<file path="config.mk">
export PLATFORM = ihp-sg13g2
export DESIGN_NAME = rggen_register_initiator
export DESIGN_NICKNAME = d
export VERILOG_FILES = /design/src/rtl/rggen_register_initiator.sv
export SDC_FILE = /design/constraint.sdc
export NUM_CORES = 1
export LEC_CHECK = 0
export BUFFER_PORTS_ARGS = -buffer_cell sg13g2_buf_2
export CORE_ASPECT_RATIO = 1.75
export CORE_UTILIZATION = 30
export DETAILED_ROUTE_END_ITERATION = 8
export SLEW_MARGIN = 20
export SYNTH_ARGS = -nofsm -noshare
export SYNTH_HDL_FRONTEND = slang
export SYNTH_SLANG_ARGS = --single-unit
</file>
<file path="constraint.sdc">
create_clock -name i_clk -period 0.9 [get_ports i_clk]
set_clock_uncertainty 0.1 [all_clocks]
set_input_delay 0.09 -clock i_clk [delete_from_list [all_inputs] [get_ports i_clk]]
set_output_delay 0.09 -clock i_clk [all_outputs]
set_load 0.05 [all_outputs]
</file>
<file path="src/rtl/rggen_register_initiator.sv">
// Register-bus initiator: accepts one command, drives it to the attached registers, returns one response.
// Optional busy timeout is enabled by defining RGGEN_INITIATOR_TIMEOUT_EN.
module rggen_register_initiator #(
    parameter int unsigned ADDRESS_WIDTH  = 8,
    parameter int unsigned BUS_WIDTH      = 32,
    parameter int unsigned REGISTERS      = 1,
    parameter int unsigned TIMEOUT_CYCLES = 255
) (
    input  logic                           i_clk,
    input  logic                           i_rst,
    input  logic                           i_cmd_valid,
    output logic                           o_cmd_ready,
    input  logic                           i_cmd_write,
    input  logic [ADDRESS_WIDTH-1:0]       i_cmd_address,
    input  logic [BUS_WIDTH-1:0]           i_cmd_write_data,
    input  logic [BUS_WIDTH-1:0]           i_cmd_strobe,
    output logic                           o_rsp_valid,
    input  logic                           i_rsp_ready,
    output logic [1:0]                     o_rsp_status,
    output logic [BUS_WIDTH-1:0]           o_rsp_read_data,
    output logic                           o_reg_valid,
    output logic [1:0]                     o_reg_access,
    output logic [ADDRESS_WIDTH-1:0]       o_reg_address,
    output logic [BUS_WIDTH-1:0]           o_reg_write_data,
    output logic [BUS_WIDTH-1:0]           o_reg_strobe,
    input  logic [REGISTERS-1:0]           i_reg_active,
    input  logic [REGISTERS-1:0]           i_reg_ready,
    input  logic [2*REGISTERS-1:0]         i_reg_status,
    input  logic [BUS_WIDTH*REGISTERS-1:0] i_reg_read_data
);

    localparam logic [1:0] STATE_IDLE    = 2'd0;
    localparam logic [1:0] STATE_BUSY    = 2'd1;
    localparam logic [1:0] STATE_RESPOND = 2'd2;

    localparam logic [1:0] STATUS_SLAVE_ERROR  = 2'b10;
    localparam logic [1:0] STATUS_DECODE_ERROR = 2'b11;

    // Elaboration-time parameter sanity checks.
    if ((BUS_WIDTH % 8) != 0 || REGISTERS < 1 || ADDRESS_WIDTH < 1 || TIMEOUT_CYCLES < 1) begin : g_param_check
        $error("rggen_register_initiator: illegal parameter combination");
    end

    logic [1:0]               state_q, state_d;
    logic                     req_write_q, req_write_d;
    logic [ADDRESS_WIDTH-1:0] req_address_q, req_address_d;
    logic [BUS_WIDTH-1:0]     req_write_data_q, req_write_data_d;
    logic [BUS_WIDTH-1:0]     req_strobe_q, req_strobe_d;
    logic [1:0]               rsp_status_q, rsp_status_d;
    logic [BUS_WIDTH-1:0]     rsp_read_data_q, rsp_read_data_d;

    logic [REGISTERS-1:0]     hit;
    logic [1:0]               sel_status;
    logic [BUS_WIDTH-1:0]     sel_read_data;
    logic                     completed;
    logic                     decode_error;
    logic                     timed_out;

    // OR-combine status/data of every register that is both active and ready.
    always_comb begin : select_response
        hit           = i_reg_active & i_reg_ready;
        sel_status    = '0;
        sel_read_data = '0;
        for (int k = 0; k < int'(REGISTERS); k++) begin
            if (hit[k]) begin
                sel_status    = sel_status | i_reg_status[2*k +: 2];
                sel_read_data = sel_read_data | i_reg_read_data[BUS_WIDTH*k +: BUS_WIDTH];
            end
        end
        completed    = |hit;
        decode_error = (i_reg_active == '0);
    end

`ifdef RGGEN_INITIATOR_TIMEOUT_EN
    localparam int unsigned COUNT_WIDTH = $clog2(TIMEOUT_CYCLES + 1);

    logic [COUNT_WIDTH-1:0] timeout_count_q, timeout_count_d;

    // Held at zero while idle so each BUSY phase starts counting from zero.
    always_comb begin : timeout_next
        timeout_count_d = timeout_count_q;
        if (state_q != STATE_BUSY) begin
            timeout_count_d = '0;
        end else if (!completed && !decode_error) begin
            timeout_count_d = timeout_count_q + COUNT_WIDTH'(1);
        end
    end

    always_ff @(posedge i_clk) begin : timeout_reg
        if (i_rst) begin
            timeout_count_q <= '0;
        end else begin
            timeout_count_q <= timeout_count_d;
        end
    end

    assign timed_out = (timeout_count_q == COUNT_WIDTH'(TIMEOUT_CYCLES - 1));
`else
    assign timed_out = 1'b0;
`endif

    always_comb begin : fsm_next
        state_d          = state_q;
        req_write_d      = req_write_q;
        req_address_d    = req_address_q;
        req_write_data_d = req_write_data_q;
        req_strobe_d     = req_strobe_q;
        rsp_status_d     = rsp_status_q;
        rsp_read_data_d  = rsp_read_data_q;
        case (state_q)
            STATE_IDLE: begin
                if (i_cmd_valid) begin
                    req_write_d      = i_cmd_write;
                    req_address_d    = i_cmd_address;
                    req_write_data_d = i_cmd_write_data;
                    req_strobe_d     = i_cmd_write ? i_cmd_strobe : '1;
                    state_d          = STATE_BUSY;
                end
            end
            STATE_BUSY: begin
                // Register completion wins over a timeout expiring in the same cycle.
                if (decode_error) begin
                    rsp_status_d    = STATUS_DECODE_ERROR;
                    rsp_read_data_d = '0;
                    state_d         = STATE_RESPOND;
                end else if (completed) begin
                    rsp_status_d    = sel_status;
                    rsp_read_data_d = req_write_q ? '0 : sel_read_data;
                    state_d         = STATE_RESPOND;
                end else if (timed_out) begin
                    rsp_status_d    = STATUS_SLAVE_ERROR;
                    rsp_read_data_d = '0;
                    state_d         = STATE_RESPOND;
                end
            end
            STATE_RESPOND: begin
                if (i_rsp_ready) begin
                    state_d = STATE_IDLE;
                end
            end
            default: state_d = STATE_IDLE;
        endcase
    end

    always_ff @(posedge i_clk) begin : fsm_reg
        if (i_rst) begin
            state_q          <= STATE_IDLE;
            req_write_q      <= 1'b0;
            req_address_q    <= '0;
            req_write_data_q <= '0;
            req_strobe_q     <= '0;
            rsp_status_q     <= '0;
            rsp_read_data_q  <= '0;
        end else begin
            state_q          <= state_d;
            req_write_q      <= req_write_d;
            req_address_q    <= req_address_d;
            req_write_data_q <= req_write_data_d;
            req_strobe_q     <= req_strobe_d;
            rsp_status_q     <= rsp_status_d;
            rsp_read_data_q  <= rsp_read_data_d;
        end
    end

    assign o_cmd_ready      = (state_q == STATE_IDLE);
    assign o_reg_valid      = (state_q == STATE_BUSY);
    assign o_rsp_valid      = (state_q == STATE_RESPOND);
    assign o_rsp_status     = rsp_status_q;
    assign o_rsp_read_data  = rsp_read_data_q;
    assign o_reg_access     = {1'b1, req_write_q};
    assign o_reg_address    = req_address_q;
    assign o_reg_write_data = req_write_data_q;
    assign o_reg_strobe     = req_strobe_q;

endmodule

</file>
==> results of run 1 <==
-- state kept, by name (all words and copies together) (netlist names) --
register          flops
o_reg_strobe         32
o_rsp_status          2
o_rsp_read_data      32
req_write_q           1
o_reg_write_data     32
state_q               2
o_reg_address         8
-- metal layers --
layer | vias up | wire [um] | global-route usage (%)
Metal1 | 2962 | - | -
Metal2 | 2585 | 17100 | 22.1
Metal3 | 114 | 11900 | 11.5
Metal4 | 0 | 864 | 0.236
Metal5 | - | 0 | 0
-- through the flow --
| stage | std cells | TNS, ns | utilization [%] | hold WS [ns] | worst slack (ns) |
|---|---|---|---|---|---|
| 2_1_floorplan | 649 | -6.47 | - | 0.0993 | -0.163 |
| 5_1_grt | 1096 | -23.49 | 54.4 | 0.0261 | -0.290 |
| 3_3_place_gp | 935 | -7.63 | 42.6 | 0.170 | -0.110 |
| 6_report | 1096 | -18.20 | 54.4 | 0.0306 | -0.222 |
| 4_1_cts | 1095 | -18.30 | 53.2 | 0.0215 | -0.245 |
| 3_5_place_dp | 939 | -17.99 | 42.7 | 0.171 | -0.319 |
-- layout make-up --
class | count | share of cell area, %
Clock buffer | 29 | 4.68
Clock inverter | 3 | 0.0915
Inverter | 37 | 1.29
Multi-Input combinational cell | 331 | 21.8
Sequential cell | 109 | 29.9
Tie cell | 110 | 4.47
Timing Repair Buffer | 477 | 37.7
-- kinds of logic after synthesis --
logic type,Yosys count
multiplexers,35
flip-flops,109
AND/OR/NAND/NOR,179
AO/OA/AOI/OAI,117
other,1
buffers and inverters,99
-- power breakdown --
group | total (uW) | switching, uW | internal [uW]
Combinational | 2890 | 1400 | 1490
Sequential | 7040 | 126 | 6920
Clock | 4330 | 1500 | 2820
Total | 14300 | 3020 | 11200
-- layout by cell type (no fill, tap or decap), types with 23 or more instances in the layout --
cell | Yosys | final
sg13g2_buf_2 | 12 | 208
sg13g2_tiehi | 1 | 110
sg13g2_dlygate4sd3_1 | 0 | 109
sg13g2_dfrbpq_1 | 109 | 105
sg13g2_buf_8 | 23 | 61
sg13g2_buf_1 | 12 | 58
sg13g2_nor3_1 | 65 | 55
sg13g2_a21oi_1 | 76 | 53
sg13g2_nand3_1 | 41 | 41
sg13g2_o21ai_1 | 41 | 41
sg13g2_inv_1 | 36 | 39
sg13g2_buf_4 | 11 | 37
sg13g2_mux2_1 | 35 | 35
sg13g2_nor2b_1 | 35 | 34
sg13g2_buf_16 | 4 | 33
sg13g2_nor4_2 | 0 | 29
sg13g2_a21oi_2 | 0 | 23
-- worst max-delay path by stage --
| stage | from | endpoint | slack (ns) |
|---|---|---|---|
| 2_1_floorplan | state_q[0]$_SDFFE_PP0P_ | o_rsp_read_data[10]$_SDFFE_PP0P_ | -0.16 |
| 3_3_place_gp | state_q[1]$_SDFFE_PP0P_ | o_rsp_read_data[8]$_SDFFE_PP0P_ | -0.11 |
| 3_5_place_dp | i_cmd_valid | o_reg_write_data[30]$_SDFFE_PP0P_ | -0.32 |
| 4_1_cts | state_q[0]$_SDFFE_PP0P_ | o_cmd_ready | -0.25 |
| 5_1_grt | state_q[1]$_SDFFE_PP0P_ | o_cmd_ready | -0.29 |
| 6_report | state_q[1]$_SDFFE_PP0P_ | o_cmd_ready | -0.22 |
-- critical path, delay by kind of cell, from the launching register on --
kind / cells / cell delay [ns]
DFF: 1 / 0.18
buffers and inverters: 5 / 0.32
and+or+nand+nor: 1 / 0.13
-- repair_timing --
item	4_1_cts	5_1_grt
gates resized for setup	69	64
endpoints found under the setup margin	112	143
cloned	0	0
endpoints found under the hold margin	108	0
pin swaps	23	19
setup buffers	15	3
hold buffers	109	0
==> run summary, run 1 <==
The run finished, with violations left. The checks that failed: fanout limit, setup timing. Yosys attributes the largest share of cell area to sg13g2_dfrbpq_1 53%, sg13g2_a21oi_1 6.9%, sg13g2_mux2_1 6.3%. The measured slew at the worst slew-check pin was 0.285 ns; the total placed instance area was 14000 um^2. CTS saw 109 sinks.

The tools report the number of antenna violations at the first check in global routing as 0. The run gives 288 as the number of DRC markers after the initial detailed-route iteration. The tools report the capture endpoint of the worst hold path as o_reg_write_data[27]$_SDFFE_PP0P_.

After Yosys synthesis, and, or, nand and nor cells account for 16.8% of the synthesized area. The synthesized netlist occupies a cell area of 10000 um^2. The tools report the headroom to the max-slew limit as 88.7%.

The clock-pin slew on the worst setup and hold paths was 0.03 ns. After synthesis, the largest area contributor takes up 53.3% of total cell area. The total number of vias was 5661. The setup-violating endpoint count in the final report was 112; the overall power after layout was 14300 uW. The routed wire length per instance works out to 27.2 um. Using the TritonRoute via totals, the vias-per-cell ratio works out to 5.17. For this run, the slowest stage of the critical path takes 0.18 ns. In the synthesized netlist, mux cells make up 6.34% of the area. Subtracting the final worst setup slack from the clock period gives 1.12 ns. Port buffering added 222 buffers. Setup repair after global routing could not meet its margin everywhere.

For the number of endpoints with negative hold slack in the final report, the log shows 0. Summing the areas of all compound-gate instances in the mapped netlist gives 10.6% of the synthesized area. The category of the most critical setup path was reg -> out.

TritonCTS built the clock tree. The post-route netlist has 37.3% of its cells at a drive strength greater than 1. Counting every instance in the synthesized netlist gives 540.

The filler cells instantiated in the layout total 1700. The vertical die dimension was 277 um; the footprint of the multi-input gates was 3900 um^2. The pin count of the biggest net entering global routing came out at 17.

The worst min-delay path category was in -> reg. Summing the sequential cell areas from Yosys gives 53.3% of the chip area. The instance count along the most critical hold path came out at 4. The run gives 0 as the total of max-cap violations.

Registers take 5350 um^2. The via count of the first global-routing pass came out at 6013. The buffer levels on the longest clock path is 2, and the count of state elements after synthesis is 109. The detail route stage leaves a number of antenna-violating nets equal to 0.

The number of max-fanout violations in the final report is 1, and the total wire length is 29900 um. The critical path goes through or2_1 -> buf_8 -> inv_16 -> buf_16 -> buf_16 -> buf_16. STA puts the critical path data arrival time at 0.93 ns. TritonCTS created 17 clock buffers. The tools report the well-tap cell count as 0. The yosys synthesis warning count is 1, and the static leakage power is 1.12 uW. The first detailed-routing pass ran for 4 iterations.

For the post-detailed-route DRC marker count, the log shows 0. For the worst setup path, the data required time is 0.71 ns. The run gives 43700 um as the global-route wire length before repair. Yosys instantiated no cell more often than sg13g2_dfrbpq_1. The area growth from synthesis to layout is 78.2%. In this run the worst path has a maximum fanout of 2. Based on the critical path, the design can be clocked at up to 0.891 GHz.

After synthesis, the largest family of logic cells by area is simple AND/OR/NAND/NOR gates. Once layout is done, the placed cells without fillers occupy 17900 um^2. In this run, distinct cell masters in the synthesized netlist total 20.

224 I/O pins were placed. The tree is rooted in a sg13g2_buf_8. Counting cells, the worst reg-to-reg path comes to 9. The mean instance size in the synthesized netlist was 18.6 um^2; the maximum vdd ir drop was 9.42 mV.

Across every metal layer, demand over resource in global routing totals 8.12%. In this run the most critical hold path is launched from i_rst. For the clock latency on the worst-skew pair, the log shows 0.30 ns. The die outline width came out at 173 um. The commonest cells after synthesis are 109 x sg13g2_dfrbpq_1, 76 x sg13g2_a21oi_1, 65 x sg13g2_nor3_1. The repair_antennas step left the layout with diodes totalling 0. The tools report the HPWL after detailed placement as 20900 um. The largest total area in the synthesized netlist belongs to sg13g2_dfrbpq_1. Summing the areas of all xor and xnor instances in the mapped netlist gives 0% of the synthesized area.

Commonest register cell after synthesis: sg13g2_dfrbpq_1. The H-tree was split into 4 levels. For this run the aggregate overflow at the end of global routing stands at 0. STA classifies the critical path endpoint as an output pin. The final critical-path share of the clock period works out to 125%. In the final design database the tool counted 1196 nets.

The placer congestion estimate is 0.543. The worst register-to-register path ends at o_reg_write_data[18]$_SDFFE_PP0P_. The floorplan die area is 47900 um^2, and the starting utilization of the core area is 30.5%. The run gives -0.22 ns as the slack of the worst reg-to-reg path. Final worst-path setup slack: -0.222 ns. The power per unit of standard cell area works out to 799 nW/um^2. The slowest stage of the critical path belongs to the cell sg13g2_dfrbpq_2. The startpoint identified for the worst register-to-register timing path is state_q[1]$_SDFFE_PP0P_. The floorplan has 63 rows. The launching element type of the critical path was a register.

Among the stages of the critical path, the cell type that occurs most often is sg13g2_buf_16. The tools report the final number of max-transition violations as 0. The total area inside the core boundary comes to 32800 um^2.
No activity file was read; power rests on OpenSTA's default activity.
==> run 2: changes to the inputs <==
--- a/config.mk
+++ b/config.mk
@@ -9,6 +9,7 @@
 export CORE_ASPECT_RATIO = 1.75
 export CORE_UTILIZATION = 30
 export DETAILED_ROUTE_END_ITERATION = 8
+export GPL_ROUTABILITY_DRIVEN = 1
 export SLEW_MARGIN = 20
 export SYNTH_ARGS = -nofsm -noshare
 export SYNTH_HDL_FRONTEND = slang
==> constraint.sdc (replaced) <==
create_clock -name i_clk -period 0.9 [get_ports i_clk]
set_clock_uncertainty 0.1 [all_clocks]
set_input_delay 0.045 -clock i_clk [delete_from_list [all_inputs] [get_ports i_clk]]
set_output_delay 0.045 -clock i_clk [all_outputs]
set_load 0.05 [all_outputs]
==> run 2 against run 1 <==
Net effect:
- the run still ends with fanout limit, setup timing unresolved
- total power fell by 1.3%
- cell area down 2.2%
- count of clock-buffer cells in the layout fell by 1
- global-route usage shrank 0.17 points
- register-to-register slack better by 0.02 ns
- utilization shrank 1.2 points
- clock power shrank 0.9%
- critical path type is now reg -> reg
- critical endpoint is now o_reg_write_data[0]$_SDFFE_PP0P_
- highest routed layer unchanged
==> run summary, run 2 (synthesis results as in run 1) <==
With fillers left out, the area of the finished cells amounts to 17500 um^2. The first global-routing pass estimated 42900 um of wire. Total grt overflow: 0. Setup violations remaining at the end of the flow were counted as 111. The boundary pin count was 224.

The final number of max-transition violations was 0; the die outline width was 173 um. The final worst-path setup slack was -0.201 ns. The all-layer global routing usage was 7.94%.

Broken down by cell family, the worst path's largest delay share belongs to buffers and inverters. The tools report the via count of the first global-routing pass as 6012. The worst setup path is launched from a register.

Dominant cell type by count on the critical path: sg13g2_buf_8. The vertical die dimension was 277 um; the starting utilization of the core area was 30.5%. The total placed instance area was 13800 um^2; the number of endpoints with negative hold slack in the final report was 0.

The logs give 1747 for the number of fill cells and 0 for the total of max-cap violations. Setup repair after global routing could not meet its margin everywhere. For this run, design rule violations remaining after detail routing come to 0.

After clock tree synthesis, the clock-pin slew on the worst setup and hold paths is 0.03 ns. Static leakage power: 1.13 uW. Of all nets on the critical path, the largest fanout is 8.

The final critical-path share of the clock period was 122%. Data required time of the critical path: 0.97 ns. For the diode insertion count for antenna repair, the log shows 0. The run gives 17 as the pin count of the biggest net entering global routing.

The HPWL after detailed placement was 21000 um. STA classifies the critical path endpoint as a register. The completed layout was analyzed and its total power is 14100 uW. The tools report the number of max-fanout violations in the final report as 1. The final core utilization was 53.2%; the synthesis-to-finish area growth was 74.2%.

The shortest period the worst path allows works out to 1.10 ns. The run finished, with violations left. The total number of vias is 5659, and the core area is 32800 um^2.

The run gives 63 as the count of standard-cell rows. Worst min-delay path category: in -> reg. The sum of negative setup slack is -12.96 ns. TritonCTS built the clock tree.

On the critical path, the stage with the largest delay is an instance of sg13g2_dfrbpq_2. Data arrives at the worst endpoint at 1.18 ns. The category of the most critical setup path was reg -> reg. The ratio of routed vias to standard cells is 5.19. For the maximum vdd ir drop, the log shows 11.8 mV.

For the worst-skew pair, the clock arrives at the later sink with an insertion delay of 0.30 ns. The number of cells on the worst reg-to-reg path was 7. The number of antenna violations at the first check in global routing was 0. Buffers inserted during clock tree synthesis total 17.

The tree is rooted in a sg13g2_buf_8. Leaving out fill and tap cells, the most frequent cells in the layout are 232 x sg13g2_buf_2, 111 x sg13g2_dlygate4sd3_1, 110 x sg13g2_tiehi. The critical path's largest stage delay was 0.18 ns. In the final layout, flip-flops and latches occupy 5350 um^2. The tools report the residual antenna-violating net count after detailed routing as 0.

The die covers 47900 um^2. The routed wire length per instance works out to 26.4 um. For this run, the top clock speed supported by timing is 0.908 GHz.

The worst register-to-register path begins at state_q[0]$_SDFFE_PP0P_. The checks that failed: fanout limit, setup timing. The clock drives 109 sinks. The critical path contains buffers and inverters numbering 4 combined. The worst pin sits at a relative slew slack of 93.0%. The measured slew at the worst slew-check pin came out at 0.176 ns. The startpoint of the tightest hold check path was i_cmd_valid. Traced cell by cell, the critical path runs through or2_1 -> buf_8 -> buf_2 -> buf_8 -> buf_8 -> o21ai_1 -> a21oi_1.

After the last flow step, the layout net total stands at 1192. The power per unit of standard cell area is 806 nW/um^2. The worst hold path terminates at o_reg_write_data[24]$_SDFFE_PP0P_.

Summing all multi-input logic gate instances after layout gives 3940 um^2. Setup slack on the worst reg-to-reg path comes out at -0.20 ns. Capture point of the worst reg-to-reg path: o_reg_write_data[0]$_SDFFE_PP0P_.

The layout cell share with drive strength beyond 1 was 37.4%. Number of levels the H-tree was split into: 4. The count of input and output buffers was 222; the total wire length was 28800 um.

Before antenna repair, the detailed router went through 4 iterations. Commonest non-fill, non-tap cell in the layout: sg13g2_buf_2. In this run, the number of DRC markers left after iteration 0 of detailed routing was 258.

In this run the deepest clock path goes through 2 buffers. The logs give 0 for the well-tap cell count and 0.548 for the placer congestion estimate. The worst hold path was traced through 5 stages.
-- run 2: layer usage --
| metal | GRT usage (%) | up-vias | routed length (um) |
|---|---|---|---|
| Metal1 | - | 2958 | - |
| Metal4 | 0.547 | 0 | 924 |
| Metal3 | 11.1 | 114 | 11500 |
| Metal5 | 0 | - | 0 |
| Metal2 | 21.4 | 2587 | 16300 |
-- run 2: cell type report --
type                            instances  share of cell area (%)
Sequential cell                       109                    30.6
Inverter                               37                    1.32
Clock inverter                          3                  0.0935
Timing Repair Buffer                  473                    36.1
Tie cell                              110                    4.57
Clock buffer                           28                    4.75
Multi-Input combinational cell        331                    22.5
-- run 2: worst max path at each step --
| stage | from | endpoint | slack [ns] | depth (start not counted) |
|---|---|---|---|---|
| 2_1_floorplan | state_q[0]$_SDFFE_PP0P_ | o_rsp_read_data[10]$_SDFFE_PP0P_ | -0.16 | 5 |
| 3_3_place_gp | state_q[1]$_SDFFE_PP0P_ | o_reg_write_data[29]$_SDFFE_PP0P_ | -0.10 | 6 |
| 3_5_place_dp | state_q[0]$_SDFFE_PP0P_ | o_reg_strobe[7]$_SDFFE_PP0P_ | -0.12 | 7 |
| 4_1_cts | state_q[0]$_SDFFE_PP0P_ | o_cmd_ready | -0.21 | 6 |
| 5_1_grt | state_q[0]$_SDFFE_PP0P_ | o_cmd_ready | -0.25 | 6 |
| 6_report | state_q[0]$_SDFFE_PP0P_ | o_reg_write_data[0]$_SDFFE_PP0P_ | -0.20 | 7 |
-- run 2: stage by stage --
stage	hold WS (ns)	cells	worst slack [ns]
after floorplan	0.0543	649	-0.163
after global placement	0.126	936	-0.102
after detailed placement	0.126	938	-0.123
after CTS	0.00636	1091	-0.213
after global routing	0.0202	1091	-0.251
final	0.0305	1091	-0.201
-- run 2: what timing repair did --
action	in CTS	in global routing
hold endpoints to repair	109	0
hold buffers	111	0
endpoints found under the setup margin	112	112
gates resized for setup	47	48
pin swaps	8	14
setup buffers	12	0
-- run 2: where the power goes --
part           total (uW)  internal [uW]  switching, uW
Sequential           7020           6920            108
Clock                4290           2810           1480
Combinational        2760           1380           1380
Total               14100          11100           2970
-- run 2: worst register-to-register path: stages, from the launching register on --
cell             delay (ns)
sg13g2_dfrbpq_2        0.18
sg13g2_or2_1           0.13
sg13g2_buf_8           0.10
sg13g2_buf_2           0.08
sg13g2_buf_8           0.08
sg13g2_buf_8           0.09
sg13g2_o21ai_1         0.12
sg13g2_a21oi_1         0.10
==> run 3: changes to the inputs <==
--- a/config.mk
+++ b/config.mk
@@ -6,7 +6,7 @@
 export NUM_CORES = 1
 export LEC_CHECK = 0
 export BUFFER_PORTS_ARGS = -buffer_cell sg13g2_buf_2
-export CORE_ASPECT_RATIO = 1.75
+export CORE_ASPECT_RATIO = 1.1
 export CORE_UTILIZATION = 30
 export DETAILED_ROUTE_END_ITERATION = 8
 export GPL_ROUTABILITY_DRIVEN = 1
==> run 3 against run 2 <==
Net effect:
- the flow still finishes with violations (fanout limit, setup timing)
- sequential cell count did not move
- utilization is essentially flat
- wire length hardly changed
- worst hold slack got worse by 0.019 ns
- critical path depth is 1 higher
- count of clock-buffer cells in the layout is 1 higher
- highest routed layer unchanged
- cell area hardly changed
- register-to-register slack improved by 0.02 ns
- sequential share of layout area barely moved
- largest power group unchanged
- non-clock buffer count shrank 14
- die area down 1.0%
==> run summary, run 3 (synthesis results as in run 1) <==
The pin count of the biggest net entering global routing was 17. The run gives 0.0113 ns as the worst hold slack. The shortest period the worst path allows came out at 1.08 ns.

TritonCTS built the clock tree. The run finished, with violations left. The first detailed-routing pass ran for 4 iterations. For the well-tap cell count, the log shows 0. The worst pin sits at a relative slew slack of 91.8%. The part of the total power dissipated in the clock network was 30.5%. Category of the most critical setup path: reg -> reg.

In this design, the stage delay of the slowest critical-path cell is 0.18 ns. The residual antenna-violating net count after detailed routing was 0; the final net count was 1178. Counting cells, the worst reg-to-reg path comes to 8.

The buffer levels on the longest clock path was 2; the layout cell share with drive strength beyond 1 was 39.6%. The checks that failed: fanout limit, setup timing. The die covers 47400 um^2.

The clock-pin slew on the worst setup and hold paths came out at 0.03 ns. The repair_antennas step left the layout with diodes totalling 0. The routed wire length per instance is 26.7 um, and the number of DRC markers after the initial detailed-route iteration is 248.

Routability-driven placement finished with a final weighted congestion of 0.567. The logs give 7.99% for the all-layer global routing usage and 13600 um^2 for the total placed instance area. The tool flagged a number of max-cap violations equal to 0. Cell internal power was estimated by the tool at 11100 uW. Synthesis-to-finish area growth: 74.3%. The tools report the type of element capturing the critical path as a register. The number of antenna violations at the first check in global routing is 0. The final layout contains routed wiring with a total length of 28800 um. The switching share of total power works out to 21.1%.

Setup-violating endpoint count in the final report: 111. The critical path goes through or2_1 -> buf_8 -> inv_8 -> buf_2 -> buf_8 -> buf_16 -> nand3_1 -> a21oi_1. The logs give 4 for the number of levels the H-tree was split into and 12.6 mV for the maximum vdd ir drop. For this design the static power due to leakage is 1.14 uW. Along the worst path, the maximum fanout reaches 8. The count of input and output buffers was 222. The tree is rooted in a sg13g2_buf_8. The post-detailed-route DRC marker count is 0. At the worst endpoint, the arrival time is 1.15 ns.

Summed over all nets, the switching power comes to 2970 uW. The logs give 30.5% for the starting utilization of the core area and 0.97 ns for the data required time of the critical path. The number of max-fanout violations in the final report is 1, and the final core utilization is 53.2%.

The largest individual stage delay along the critical path comes from the cell sg13g2_dfrbpq_2. Once layout is done, the placed cells without fillers occupy 17500 um^2. In the finished design, the share of the clock period the worst path needs comes to 120%.

In this run, CTS created clock tree buffers numbering 17. The total grt overflow was 0; the via count of the first global-routing pass was 5987. In this run the horizontal extent of the chip is 209 um. The routed layout has 5650 vias.

Sequential share of power: 49.9%. Launching element type of the critical path: a register. The share of total power dissipated in combinational logic is 19.6%. The count of standard-cell rows is 50, and the final number of max-transition violations is 0. The clock latency on the worst-skew pair was 0.30 ns. Commonest non-fill, non-tap cell in the layout: sg13g2_buf_2. CTS saw 109 sinks. Number of endpoints with negative hold slack in the final report: 0. The region available for standard cell placement spans 32800 um^2.

Power per unit of standard cell area: 806 nW/um^2. Highest attainable clock frequency: 0.927 GHz. The first global-routing pass estimated 43100 um of wire. The vertical die dimension was 227 um.

The run gives 224 as the boundary pin count. The worst-case setup slack after placement was -0.160 ns; the ratio of routed vias to standard cells was 5.24. The worst hold path was traced through 4 stages. For the pin with the worst max-slew slack, the measured transition is 0.205 ns.

By instance count, the cell type seen most on the critical path is sg13g2_buf_8. Setup repair after global routing could not meet its margin everywhere. In this run the worst hold path is classified as in -> reg. The wire-length estimate of the detail-placed layout is 20500 um. Final worst-path setup slack: -0.179 ns. Leaving out fill and tap cells, the most frequent cells in the layout are 242 x sg13g2_buf_2, 113 x sg13g2_dlygate4sd3_1, 110 x sg13g2_tiehi.
[run 3: cell type report]
cell class,instances,area (um^2)
Tie cell,110,798
Clock buffer,29,836
Inverter,37,214
Sequential cell,109,5340
Multi-Input combinational cell,331,4060
Clock inverter,3,16.3
Fill cell,1725,15400
Timing Repair Buffer,459,6200
[run 3: worst paths after layout]
check	from	to	slack [ns]
min	i_rst	o_reg_address[4]$_SDFFE_PP0P_	0.01
max reg2reg	state_q[1]$_SDFFE_PP0P_	o_reg_write_data[28]$_SDFFE_PP0P_	-0.18
min reg2reg	o_reg_strobe[6]$_SDFFE_PP0P_	o_reg_strobe[6]$_SDFFE_PP0P_	0.18
max	state_q[1]$_SDFFE_PP0P_	o_reg_write_data[28]$_SDFFE_PP0P_	-0.18
[run 3: layer usage]
metal	track usage, %	wire (um)	share of wire (%)	vias up
Metal5	0	0	0	-
Metal4	0.282	972	3.4	0
Metal3	12.3	12300	43	141
Metal2	20.3	15500	54	2577
Metal1	-	-	-	2932
[run 3: repair_timing]
item | CTS | global route
endpoints found under the setup margin | 110 | 112
setup buffers | 10 | 2
resized for setup | 74 | 46
pin swaps | 11 | 22
hold buffers | 113 | 0
hold endpoints to repair | 109 | 0
[run 3: power groups by stage]
stage          logic [uW]  clock network, uW  registers (uW)
3_5_place_dp         2030                  0            7090
5_1_grt              2920               4570            7050
6_report             2760               4290            7030
3_3_place_gp         2020                  0            7080
2_1_floorplan         966                  0            7520
4_1_cts              2620               4420            7020
[run 3: stage by stage]
stage / setup TNS (ns) / cells / total power (uW)
floorplan: -6.47 / 649 / 8480
global placement: -7.47 / 922 / 9090
detailed placement: -9.38 / 922 / 9120
CTS: -15.75 / 1077 / 14100
global route: -21.06 / 1078 / 14500
finish: -12.71 / 1078 / 14100
[run 3: critical path: cells and delay by family (launching register included)]
| kind | cells | cell delay, ns |
|---|---|---|
| buffers and inverters | 5 | 0.37 |
| AND/OR/NAND/NOR | 2 | 0.22 |
| flip-flops | 1 | 0.18 |
| AO/OA/AOI/OAI | 1 | 0.09 |
